[src/rtl/riu_pkg.sv]
// Shared constants and types for the RIU GPIO port: CSR addresses, bus width,
// 7-segment glyph table and the switch-debounce state encoding.
package riu_pkg;

  localparam logic [11:0] CSR_HEX = 12'hF02;
  localparam logic [11:0] CSR_SW  = 12'hF00;
  localparam int          GPIO_W  = 32;

  // Active-low segments, bit order gfedcba (bit0 = segment a).
  typedef logic [6:0] seg7_t;

  localparam seg7_t SEG7_GLYPH [16] = '{
    7'h40, 7'h79, 7'h24, 7'h30,
    7'h19, 7'h12, 7'h02, 7'h78,
    7'h00, 7'h10, 7'h08, 7'h03,
    7'h46, 7'h21, 7'h06, 7'h0E
  };

  localparam seg7_t SEG7_BLANK_ZERO = 7'h40;

  typedef enum logic {
    DB_IDLE  = 1'b0,
    DB_COUNT = 1'b1
  } db_state_t;

endpackage

[src/rtl/hex7seg.sv]
// Combinational nibble-to-glyph decoder for one active-low 7-segment digit.
module hex7seg
  import riu_pkg::*;
(
  input  logic [3:0] nibble,
  output seg7_t      seg
);

  always_comb begin
    seg = SEG7_GLYPH[nibble];
  end

endmodule

[src/rtl/riu_gpio_port.sv]
// GPIO far end of the control unit: latches csrrw-hex writes onto eight 7-seg
// digits and returns synchronised, debounced board switches for csrrw-sw reads.
module riu_gpio_port
  import riu_pkg::*;
#(
  parameter int NUM_SW          = 18,
  parameter int NUM_HEX         = 8,
  parameter int DEBOUNCE_CYCLES = 500000
) (
  input  logic                   clk,
  input  logic                   rst,
  input  logic                   gpio_we,
  input  logic [GPIO_W-1:0]      gpio_out,
  input  logic [NUM_SW-1:0]      sw_raw,
  output logic [GPIO_W-1:0]      sw_val,
  output logic                   sw_changed,
  output logic [GPIO_W-1:0]      hex_reg,
  output logic [7*NUM_HEX-1:0]   hex_seg
);

  localparam int              CNT_W    = $clog2(DEBOUNCE_CYCLES + 1);
  localparam logic [CNT_W-1:0] CNT_LAST = CNT_W'(DEBOUNCE_CYCLES - 1);

  // ---------------------------------------------------------------------------
  // Display write path
  // ---------------------------------------------------------------------------
  logic [7*NUM_HEX-1:0] seg_dec;

  // NOTE: sequential state uses non-blocking assignments so every flop samples
  // pre-edge values regardless of statement order.
  always_ff @(posedge clk or posedge rst) begin
    if (rst) begin
      hex_reg <= '0;
    end else if (gpio_we) begin
      hex_reg <= gpio_out;
    end
  end

  for (genvar i = 0; i < NUM_HEX; i++) begin : g_digit
    hex7seg u_hex7seg (
      .nibble (hex_reg[4*i +: 4]),
      .seg    (seg_dec[7*i +: 7])
    );
  end

  // NOTE: the output register is reset to a defined glyph so the display never
  // shows garbage; it is a plain register bank, not a RAM, so reset is cheap.
  always_ff @(posedge clk or posedge rst) begin
    if (rst) begin
      hex_seg <= {NUM_HEX{SEG7_BLANK_ZERO}};
    end else begin
      hex_seg <= seg_dec;
    end
  end

  // ---------------------------------------------------------------------------
  // Switch path: two-flop synchroniser
  // ---------------------------------------------------------------------------
  logic [NUM_SW-1:0] sync_meta;
  logic [NUM_SW-1:0] sync;

  always_ff @(posedge clk or posedge rst) begin
    if (rst) begin
      sync_meta <= '0;
      sync      <= '0;
    end else begin
      sync_meta <= sw_raw;
      sync      <= sync_meta;
    end
  end

  // ---------------------------------------------------------------------------
  // Debounce FSM with a single shared stability counter
  // ---------------------------------------------------------------------------
  db_state_t         state;
  db_state_t         state_nxt;
  logic [NUM_SW-1:0] candidate;
  logic [NUM_SW-1:0] candidate_nxt;
  logic [CNT_W-1:0]  cnt;
  logic [CNT_W-1:0]  cnt_nxt;
  logic [NUM_SW-1:0] sw_stable;
  logic [NUM_SW-1:0] sw_stable_nxt;
  logic              changed_nxt;

  always_ff @(posedge clk or posedge rst) begin
    if (rst) begin
      state      <= DB_IDLE;
      candidate  <= '0;
      cnt        <= '0;
      sw_stable  <= '0;
      sw_changed <= 1'b0;
    end else begin
      state      <= state_nxt;
      candidate  <= candidate_nxt;
      cnt        <= cnt_nxt;
      sw_stable  <= sw_stable_nxt;
      sw_changed <= changed_nxt;
    end
  end

  // NOTE: every output of this block is given a default first so no path can
  // leave one unassigned and infer a latch.
  always_comb begin
    state_nxt     = state;
    candidate_nxt = candidate;
    cnt_nxt       = cnt;
    sw_stable_nxt = sw_stable;
    changed_nxt   = 1'b0;

    unique case (state)
      DB_IDLE: begin
        if (sync != candidate) begin
          candidate_nxt = sync;
          cnt_nxt       = '0;
          state_nxt     = DB_COUNT;
        end
      end
      DB_COUNT: begin
        // Any bit moving while counting restarts the stability window.
        if (sync != candidate) begin
          candidate_nxt = sync;
          cnt_nxt       = '0;
        end else if (cnt == CNT_LAST) begin
          sw_stable_nxt = candidate;
          changed_nxt   = (candidate != sw_stable);
          state_nxt     = DB_IDLE;
        end else begin
          cnt_nxt = cnt + CNT_W'(1);
        end
      end
      default: begin
        state_nxt = DB_IDLE;
      end
    endcase
  end

  // Zero-extension keeps the unused upper CSR bits at 0.
  assign sw_val = GPIO_W'(sw_stable);

endmodule

[config.mk]
export PLATFORM = ihp-sg13g2
export DESIGN_NAME = riu_gpio_port
export DESIGN_NICKNAME = d
export VERILOG_FILES = /design/src/rtl/riu_pkg.sv /design/src/rtl/hex7seg.sv /design/src/rtl/riu_gpio_port.sv
export SDC_FILE = /design/constraint.sdc
export NUM_CORES = 1
export LEC_CHECK = 0
export BUFFER_PORTS_ARGS = -buffer_cell sg13g2_buf_2
export CAP_MARGIN = 20
export CORE_MARGIN = 22
export CORE_UTILIZATION = 55
export DETAILED_ROUTE_END_ITERATION = 7
export PLACE_DENSITY = 0.82
export SLEW_MARGIN = 10
export SYNTH_ARGS = -nofsm -noshare
export SYNTH_HDL_FRONTEND = slang
export SYNTH_SLANG_ARGS = --single-unit
export TNS_END_PERCENT = 30
[constraint.sdc]
create_clock -name clk -period 4.1 [get_ports clk]
set_input_delay 0.41 -clock clk [delete_from_list [all_inputs] [get_ports clk]]
set_output_delay 0.41 -clock clk [all_outputs]
set_load 0.05 [all_outputs]
==> results of run 1 <==
[power by group through the flow]
stage | Sequential, mW | Clock (mW) | Combinational (mW)
3_3_place_gp | 2.59 | 0 | 0.527
6_report | 2.57 | 1.71 | 0.532
2_1_floorplan | 2.75 | 0 | 0.227
3_5_place_dp | 2.59 | 0 | 0.535
5_1_grt | 2.58 | 1.81 | 0.573
4_1_cts | 2.57 | 1.73 | 0.537
[routing by layer]
layer   GRT usage (%)  share of wire (%)  up-vias
Metal3           12.7                 44      138
Metal2           21.0                 54     2615
Metal1              -                  -     3063
Metal5              0                  0        -
Metal4         0.0315                2.3        0
[cells by family (layout without fill, tap and decap cells)]
family,Yosys count,in the layout
mux,41,41
buf+inv,123,334
compound gates,135,135
simple gates,218,218
xor+xnor,48,48
other cells,1,14
flops,181,181
[critical path, cell delays in order (launching register included)]
cell and delay, ns:
sg13g2_dfrbpq_1 0.25, sg13g2_and4_1 0.21, sg13g2_and2_2 0.15, sg13g2_and4_1 0.25, sg13g2_nand3b_1 0.36, sg13g2_buf_1 0.21, sg13g2_buf_1 0.20, sg13g2_mux2_1 0.17
[layout make-up]
| class | instances | share of cell area [%] |
|---|---|---|
| Multi-Input combinational cell | 442 | 26.7 |
| Inverter | 41 | 1.28 |
| Timing Repair Buffer | 233 | 11.4 |
| Sequential cell | 181 | 51.0 |
| Clock inverter | 11 | 0.345 |
| Tie cell | 14 | 0.585 |
| Clock buffer | 49 | 8.66 |
[Yosys cell counts (all sizes together)]
| cell | n | area [um2] |
|---|---|---|
| nor3 | 34 | 316 |
| mux4 | 1 | 38.1 |
| mux2 | 40 | 726 |
| buf | 82 | 689 |
| inv | 41 | 223 |
| and2 | 7 | 65.3 |
| dfrbpq | 181 | 8870 |
| xnor2 | 14 | 203 |
| a21oi | 40 | 363 |
| nand2b | 21 | 191 |
| or2 | 11 | 99.8 |
| nand4 | 17 | 185 |
| and4 | 2 | 29.0 |
| nor2 | 30 | 218 |
| o21ai | 85 | 771 |
| nand3 | 20 | 181 |
| a22oi | 7 | 75.9 |
| nand2 | 55 | 399 |
| xor2 | 34 | 494 |
| or4 | 1 | 14.5 |
| nor4 | 12 | 131 |
| nand3b | 4 | 50.8 |
| tielo | 1 | 7.26 |
| and3 | 1 | 12.7 |
| or3 | 2 | 25.4 |
| a21o | 3 | 38.1 |
| nor2b | 1 | 9.07 |
[how the worst min path moves through the flow]
stage | slack [ns] | depth (start not counted) | startpoint | endpoint
6_report | 0.13 | 1 | sw_raw[6] | sync_meta[6]
5_1_grt | 0.09 | 1 | sw_raw[6] | sync_meta[6]
4_1_cts | 0.10 | 1 | sw_raw[6] | sync_meta[6]
3_5_place_dp | 0.18 | 0 | sync_meta[0] | sync[0]
3_3_place_gp | 0.18 | 0 | sync_meta[17] | sync[17]
2_1_floorplan | 0.18 | 0 | sync_meta[0] | sync[0]
[per-stage QoR]
step / util, % / instance area (um2) / hold slack, ns / cells
floorplan: - / 14500 / 0.184 / 760
finish: 67.6 / 17400 / 0.127 / 971
CTS: 67.6 / 17400 / 0.103 / 971
detailed placement: 61.6 / 15800 / 0.184 / 911
global placement: 61.6 / 15800 / 0.184 / 911
global route: 67.6 / 17400 / 0.0933 / 971
==> run summary, run 1 <==
Result of the run -> finished with violations
Failing checks -> fanout limit
Amount of wire on Metal3 after detailed routing -> 11400 um
Launching instance or port of the critical path -> cnt[0]
Number of nets at the end of the flow -> 1015
Weighted congestion at the end of routability-driven global placement -> 0.591
Tap Cells -> 0
Setup TNS Final -> 0 ns
Compound-cell area share of the yosys netlist -> 8.65%
Average cell area after synthesis -> 19.3 um2
Antenna diode count -> 0
Core area -> 0.0257 mm2
Starting Density -> 56.2%
Share of cells above drive strength 1 -> 21.6%
Clock network power share -> 35.6%
Total congestion overflow after global routing -> 0
Post-CTS setup buffer count -> 0
Remaining routing DRC violations -> 0
Cell at the root of the clock tree -> sg13g2_buf_8
Transition time at the pin with the least slew margin -> 0.356 ns
Net switching fraction of the power -> 20.1%
Number of top-level pins -> 174
Worst reg2reg endpoint -> sw_stable[5]
Largest net degree at the start of global routing -> 17
Critical path class -> flop to flop
Power density over cell area -> 277 mW/mm2
Int Power -> 3.84 mW
Overall track demand over capacity in global routing -> 8.21%
Main combinational cell family by area after synthesis -> simple AND/OR/NAND/NOR gates
Synthesis Warnings -> 1
Number of flip-flops and latches in the synthesized netlist -> 181
XOR/XNOR share of the synthesized area -> 4.83%
Wirelength, routed -> 26100 um
Final count of negative-setup-slack endpoints -> 0
Worst Path Arrival -> 2.18 ns
Power Total -> 4.81 mW
Synthesis-to-finish area growth -> 20.4%
Clk Latency, worst-skew pair -> 0.37 ns
Post-synthesis mux area share -> 5.30%
DRT Metal2 WL -> 14100 um
Setup WS post-layout -> 2.17 ns
Width of the die -> 206 um
Number of DRC markers in iteration 0 -> 329
Leakage Power -> 657 nW
FF/Latch Area -> 0.00887 mm2
Synth Cell Area -> 0.0144 mm2
TritonCTS clock tree -> done
Gate power share -> 11.1%
Post-DR wirelength/cell -> 26.9 um
Most frequent standard cell in the layout excluding fill and tap cells -> sg13g2_dfrbpq_1
IO buf count -> 159
Final worst path period share -> 47.1%
Wire length of the first global-routing pass -> 40300 um
Via total after detailed routing -> 5816
Count of maximum capacitance violations -> 0
Placed wire-length estimate after detailed placement -> 20000 um
Worst ir drop on vdd -> 1810 uV
Max-slew violation count -> 0
Setup slack of the worst register-to-register path -> 2.17 ns
Maximum buffer depth of the clock tree -> 3
Start of the worst register-to-register path -> cnt[0]
TritonRoute pass-1 iters -> 5
Worst setup skew after layout -> 0.00885 ns
Sequential share of the synthesized area -> 61.5%
Fraction of power consumed by sequential logic -> 53.4%
Worst Path Required -> 4.35 ns
Metal4 wire length -> 610 um
Vertical die dimension -> 206 um
# fillers -> 1149
Pins over their fanout limit -> 1
Fmax -> 0.518 GHz
Worst slew slack as a fraction of its limit -> 85.8%
Row count -> 42
Hold Fails Final Rpt -> 0
Max reg flops -> 56
Post-route antenna net violation count -> 0
Via density -> 5.99
Hold buffers post-CTS -> 0
Netlist cell types -> 32
Register-to-Register Path Depth -> 7
Worst hold path type -> primary input to flop
Capturing element type of the critical path -> flop
Category of the worst setup path launch point -> flop
Setup repair after global routing missed its margin -> false
Clock Sinks -> 181
Post-synthesis share of cell area spent on and, or, nand and nor gates -> 13.4%
Via count of the first global-routing pass -> 5852
Number of buffers created by CTS -> 49
Peak fanout along the critical path -> 8
Post-synthesis instance total -> 747
Timing endpoint of the critical path -> sw_stable[5]
Commonest non-fill, non-tap cells in the layout -> 181 x sg13g2_dfrbpq_1, 159 x sg13g2_buf_2, 85 x sg13g2_o21ai_1
Dpl ws -> 2.21 ns
Maximum level of the CTS H-tree -> 5
CTS resizes -> 0
Antenna violations before repair -> 0
Die Outline Area -> 0.0424 mm2
Net switching power figure -> 0.969 mW
Combined area of the multi-input logic cells -> 0.00464 mm2
Post-layout minimum cycle time -> 1.93 ns
Post-CTS clock slew at the launch and capture registers of the worst setup and hold paths -> 0.03 ns
Power figures use the tool's default switching activity.
==> run 2, diff against run 1 <==
Settings changed: CORE_UTILIZATION 55 to 50, PLACE_DENSITY 0.82 to 0.79.
Clock period 4.1 ns to 1.7 ns, I/O delays scaled along.
==> run summary, run 2 (synthesized netlist as in run 1, its figures left out) <==
Tap Cells -> 0 (unchanged)
IO buf count -> 159 (unchanged)
Row count -> 44 (+4.8%)
Post-route antenna net violation count -> 0 (unchanged)
TritonRoute pass-1 iters -> 4 (-1)
Start of the worst register-to-register path -> candidate[10]
Number of buffers created by CTS -> 49 (unchanged)
Maximum buffer depth of the clock tree -> 3 (unchanged)
Post-place instance area -> 0.0159 mm2 (+0.30%)
Via total after detailed routing -> 6162 (+5.9%)
# fillers -> 1269 (+10%)
Clock network power share -> 35.3% (-0.3 points)
Int Power -> 9.33 mW (+140%)
Fmax -> 0.689 GHz (+33%)
Maximum level of the CTS H-tree -> 5 (unchanged)
Weighted congestion at the end of routability-driven global placement -> 0.580 (-1.8%)
Power density over cell area -> 643 mW/mm2 (+130%)
Critical path class -> flop to flop
Commonest non-fill, non-tap cells in the layout -> 181 x sg13g2_dfrbpq_1, 162 x sg13g2_buf_2, 85 x sg13g2_o21ai_1
Category of the worst setup path launch point -> flop
Antenna diode count -> 0 (unchanged)
Launching instance or port of the critical path -> candidate[10]
Setup slack of the worst register-to-register path -> 0.25 ns (-1.92 ns)
Fraction of power consumed by sequential logic -> 52.8% (-0.6 points)
Clock Sinks -> 181 (unchanged)
Max-slew violation count -> 0 (unchanged)
Worst ir drop on vdd -> 4870 uV (+170%)
Share of cells above drive strength 1 -> 20.9% (-0.77 points)
Worst slew slack as a fraction of its limit -> 88.5% (+2.7 points)
Count of maximum capacitance violations -> 0 (unchanged)
Worst hold-check slack -> 0.0294 ns (-0.0973 ns)
Hold Fails Final Rpt -> 0 (unchanged)
Total congestion overflow after global routing -> 0 (unchanged)
Worst reg2reg endpoint -> sw_stable[5]
Number of cells in the finished layout apart from fillers -> 1026 (+5.7%)
Transition time at the pin with the least slew margin -> 0.288 ns (-0.0679 ns)
Core area -> 0.0282 mm2 (+9.7%)
Via count of the first global-routing pass -> 6234 (+6.5%)
Metal3 GRT Util -> 12.6% (-0.14 points)
Post-CTS setup buffer count -> 0 (unchanged)
Number of DRC markers in iteration 0 -> 380 (+16%)
Wire length of the first global-routing pass -> 43700 um (+8.5%)
Startpoint of the lowest-slack hold path -> gpio_we
Clk Latency, worst-skew pair -> 0.37 ns (about the same)
Net switching fraction of the power -> 20.4% (+0.28 points)
Die Outline Area -> 0.0457 mm2 (+7.8%)
Leakage Power -> 778 nW (+18%)
Antenna violations before repair -> 0 (unchanged)
Starting Density -> 51.2% (-5.0 points)
Post-layout minimum cycle time -> 1.45 ns (-0.478 ns)
Worst Path Required -> 1.95 ns (-2.40 ns)
Placed wire-length estimate after detailed placement -> 20300 um (+1.7%)
Worst hold path type -> primary input to flop
Wirelength, routed -> 28600 um (+9.7%)
Post-DR wirelength/cell -> 27.9 um (+3.8%)
Number of nets at the end of the flow -> 1070 (+5.4%)
Net switching power figure -> 2.39 mW (+150%)
Number of top-level pins -> 174 (unchanged)
Pins over their fanout limit -> 1 (unchanged)
Peak fanout along the critical path -> 7 (-1)
Vertical die dimension -> 214 um (+3.8%)
CTS resizes -> 0 (unchanged)
Remaining routing DRC violations -> 0 (unchanged)
Metal2 track demand over resource in global routing -> 21.8% (+0.85 points)
Worst Path Arrival -> 1.70 ns (-0.48 ns)
Cell at the root of the clock tree -> sg13g2_buf_8
Width of the die -> 214 um (+3.8%)
Register-to-Register Path Depth -> 6 (-1)
Final worst path period share -> 85.3% (+38 points)
Hold Path Cell Cnt -> 2 (+1)
Placed Cells incl. Taps -> 916 (+0.55%)
Worst setup skew after layout -> 0.00751 ns (-0.00134 ns)
Most frequent standard cell in the layout excluding fill and tap cells -> sg13g2_dfrbpq_1
Power Total -> 11.7 mW (+140%)
Hold buffers post-CTS -> 50 (+50)
Max reg flops -> 56 (unchanged)
Setup repair after global routing missed its margin -> false
Hold-critical path endpoint -> hex_reg[28]
TritonCTS clock tree -> done
Result of the run -> finished with violations
Synthesis-to-finish area growth -> 26.4%
Post-route design area -> 0.0182 mm2 (+5.0%)
Final count of negative-setup-slack endpoints -> 0 (unchanged)
Layer with the highest usage -> Metal2
Capturing element type of the critical path -> flop
Global-route Metal4 utilization -> 0.0882% (+0.057 points)
Overall track demand over capacity in global routing -> 8.36% (+0.16 points)
Post-CTS clock slew at the launch and capture registers of the worst setup and hold paths -> 0.03 ns (about the same)
Gate power share -> 11.9% (+0.8 points)
Setup TNS Final -> 0 ns (unchanged)
Failing checks -> fanout limit
Via density -> 6.01 (+0.27%)
Largest net degree at the start of global routing -> 17 (unchanged)
run 2: worst max-delay path, stage by stage (launching register included):
cell,delay [ns]
sg13g2_dfrbpq_1,0.20
sg13g2_xor2_1,0.13
sg13g2_nor4_1,0.24
sg13g2_nand3_1,0.18
sg13g2_nand3b_1,0.19
sg13g2_buf_1,0.22
sg13g2_mux2_1,0.18
run 2: layout make-up:
class	instances	area (um2)	area share (%)
Tie cell	14	102	0.557
Multi-Input combinational cell	442	4640	25.4
Clock buffer	49	1500	8.25
Timing Repair Buffer	288	2840	15.6
Sequential cell	181	8870	48.6
Clock inverter	11	59.9	0.328
Inverter	41	229	1.25
run 2: worst max path at each step:
stage / end / slack [ns] / depth (start not counted)
finish: sw_stable[5] / 0.25 / 6
detailed placement: state / 0.32 / 6
CTS: state / 0.25 / 6
floorplan: sw_stable[0] / 0.36 / 10
global placement: state / 0.36 / 6
global route: sw_stable[2] / 0.1 / 6
run 2: through the flow:
step	setup slack (ns)	utilization, %
finish	0.249	64.7
global route	0.0979	64.7
CTS	0.249	64.7
detailed placement	0.317	56.3
global placement	0.356	56.3
floorplan	0.360	-
run 2: per-layer routing:
metal,routed length (um),share of wire (%)
Metal5,0,0
Metal3,12100,42
Metal4,858,3.0
Metal2,15700,55
run 2: power groups by stage:
stage	registers [mW]	clock network (mW)	logic (mW)
2_1_floorplan	6.58	0	0.548
3_3_place_gp	6.22	0	1.29
3_5_place_dp	6.23	0	1.30
4_1_cts	6.19	4.19	1.38
5_1_grt	6.21	4.39	1.48
6_report	6.19	4.14	1.39
==> run 3, diff against run 2 <==
Settings changed: CELL_PAD_IN_SITES_DETAIL_PLACEMENT from default to 0, CELL_PAD_IN_SITES_GLOBAL_PLACEMENT from default to 2, CORE_UTILIZATION 50 to 34, PLACE_DENSITY 0.79 to default, PLACE_DENSITY_LB_ADDON from default to 0.1.
==> run summary, run 3 (synthesized netlist as in run 1, its figures left out) <==
Wire length of the first global-routing pass -> 44800 um (+2.7%)
Category of the worst setup path launch point -> flop
Buffers and inverters on the worst path -> 1 (unchanged)
IO buf count -> 159 (unchanged)
Die Outline Area -> 0.0625 mm2 (+37%)
Clk Latency, worst-skew pair -> 0.38 ns (about the same)
Start of the worst register-to-register path -> candidate[14]
Timing endpoint of the critical path -> sw_stable[9]
Crit-path slowest cell -> sg13g2_nor4_1
Post-route antenna net violation count -> 0 (unchanged)
Via count of the first global-routing pass -> 6433 (+3.2%)
Clock Sinks -> 181 (unchanged)
Max reg flops -> 56 (unchanged)
TritonRoute pass-1 iters -> 4 (unchanged)
Largest stage delay, worst path -> 0.23 ns (about the same)
Antenna diode count -> 0 (unchanged)
Post-layout minimum cycle time -> 1.43 ns (-0.0239 ns)
Worst setup skew after layout -> 0.0174 ns (+0.00988 ns)
FF/Latch Area -> 0.00887 mm2 (unchanged)
Wirelength, routed -> 29100 um (+1.8%)
Result of the run -> finished with violations
Largest net degree at the start of global routing -> 17 (unchanged)
Via total after detailed routing -> 5965 (-3.2%)
Starting Density -> 34.4% (-17 points)
Placed wire-length estimate after detailed placement -> 22400 um (+10%)
Power density over cell area -> 644 mW/mm2 (about the same)
Post-DR wirelength/cell -> 28.3 um (+1.5%)
Max-slew violation count -> 0 (unchanged)
Worst reg2reg endpoint -> sw_stable[9]
Number of gates on the worst path with buffers counted -> 6 (unchanged)
Hold buffers post-CTS -> 50 (unchanged)
Post-CTS setup buffer count -> 0 (unchanged)
# fillers -> 2513 (+98%)
Maximum level of the CTS H-tree -> 5 (unchanged)
Placed Cells incl. Taps -> 919 (+0.33%)
Leakage Power -> 1600 nW (+110%)
Setup TNS Final -> 0 ns (unchanged)
Row count -> 54 (+23%)
Core area -> 0.0419 mm2 (+49%)
Fmax -> 0.701 GHz (+1.7%)
Capturing element type of the critical path -> flop
Amount of wire on Metal3 after detailed routing -> 13400 um (+10%)
Antenna violations before repair -> 0 (unchanged)
Setup slack of the worst register-to-register path -> 0.27 ns (+0.02 ns)
Family with the most delay on the worst path -> simple AND/OR/NAND/NOR gates
Worst Path Arrival -> 1.68 ns (-0.02 ns)
Worst hold path type -> primary input to flop
Peak fanout along the critical path -> 7 (unchanged)
Synthesis-to-finish area growth -> 26.6%
Total congestion overflow after global routing -> 0 (unchanged)
Failing checks -> fanout limit
Transition time at the pin with the least slew margin -> 0.295 ns (+0.00737 ns)
Register-to-Register Path Depth -> 6 (unchanged)
Weighted congestion at the end of routability-driven global placement -> 0.553 (-4.7%)
Setup repair after global routing missed its margin -> false
Metal4 wire length -> 326 um (-62%)
Combined area of the multi-input logic cells -> 0.00464 mm2 (unchanged)
Via density -> 5.80 (-3.5%)
Hold Fails Final Rpt -> 0 (unchanged)
Worst slew slack as a fraction of its limit -> 88.2% (-0.29 points)
Number of DRC markers in iteration 0 -> 311 (-18%)
Share of cells above drive strength 1 -> 21.0% (+0.13 points)
Width of the die -> 250 um (+17%)
Tap Cells -> 0 (unchanged)
TritonCTS clock tree -> done
Critical path class -> flop to flop
Final worst path period share -> 83.9% (-1.4 points)
Launching instance or port of the critical path -> candidate[14]
Commonest non-fill, non-tap cells in the layout -> 181 x sg13g2_dfrbpq_1, 164 x sg13g2_buf_2, 85 x sg13g2_o21ai_1
Worst ir drop on vdd -> 12700 uV (+160%)
Worst Path Required -> 1.95 ns (about the same)
Maximum buffer depth of the clock tree -> 3 (unchanged)
Number of cells in the finished layout apart from fillers -> 1029 (+0.29%)
Cell at the root of the clock tree -> sg13g2_buf_8
Remaining routing DRC violations -> 0 (unchanged)
CTS resizes -> 0 (unchanged)
Number of top-level pins -> 174 (unchanged)
Vertical die dimension -> 250 um (+17%)
Count of maximum capacitance violations -> 0 (unchanged)
DRT Metal2 WL -> 15500 um (-1.3%)
Pins over their fanout limit -> 1 (unchanged)
Overall track demand over capacity in global routing -> 6.25% (-2.1 points)
Post-CTS clock slew at the launch and capture registers of the worst setup and hold paths -> 0.03 ns (about the same)
Most frequent standard cell in the layout excluding fill and tap cells -> sg13g2_dfrbpq_1
Number of buffers created by CTS -> 49 (unchanged)
Number of nets at the end of the flow -> 1073 (+0.28%)
Final count of negative-setup-slack endpoints -> 0 (unchanged)
Worst path cell trace -> xor2_1 > nor4_1 > nand3_1 > nand3b_1 > buf_1 > mux2_1
-- run 3: cell types whose count changed in the layout (fill, tap and decap cells not counted), sizes merged --
cell,change
buf,+3
-- run 3: cell type report --
type | count | area share, %
multi-input combinational | 442 | 25.4
clock inverter | 11 | 0.328
sequential | 181 | 48.6
clock buffer | 49 | 8.24
tie | 14 | 0.556
timing repair buffer | 291 | 15.7
inverter | 41 | 1.25
-- run 3: worst min-delay path by stage --
stage | start | to | slack (ns) | cells past startpoint
after detailed placement | sync_meta[10] | sync[10] | 0.18 | 0
after global routing | gpio_we | hex_reg[27] | 0.02 | 2
after CTS | gpio_we | hex_reg[27] | 0.02 | 2
after global placement | sync_meta[10] | sync[10] | 0.18 | 0
final | gpio_we | hex_reg[27] | 0.04 | 2
after floorplan | sync_meta[0] | sync[0] | 0.18 | 0
-- run 3: stage by stage --
step                      instance area, um2  utilization, %  worst slack [ns]  power (mW)  hold WS (ns)
after floorplan                        14500               -             0.360        7.13         0.184
after global placement                 15900            37.9             0.276        7.56         0.185
after detailed placement               15900            37.9             0.279        7.56         0.184
after CTS                              18300            43.5             0.213        11.9        0.0191
after global routing                   18300            43.5            0.0648        12.2        0.0210
final                                  18300            43.5             0.273        11.8        0.0396
-- run 3: power by group --
group	switching (mW)	total [mW]	internal, mW
Sequential	0.127	6.20	6.07
Combinational	0.922	1.37	0.450
Clock	1.37	4.18	2.81
-- run 3: metal layers --
metal   track usage (%)  share of wire (%)  vias up
Metal3             10.4                 46       63
Metal4                0                1.1        0
Metal2             15.1                 53     2721
Metal1                -                  -     3181
Metal5                0                  0        -
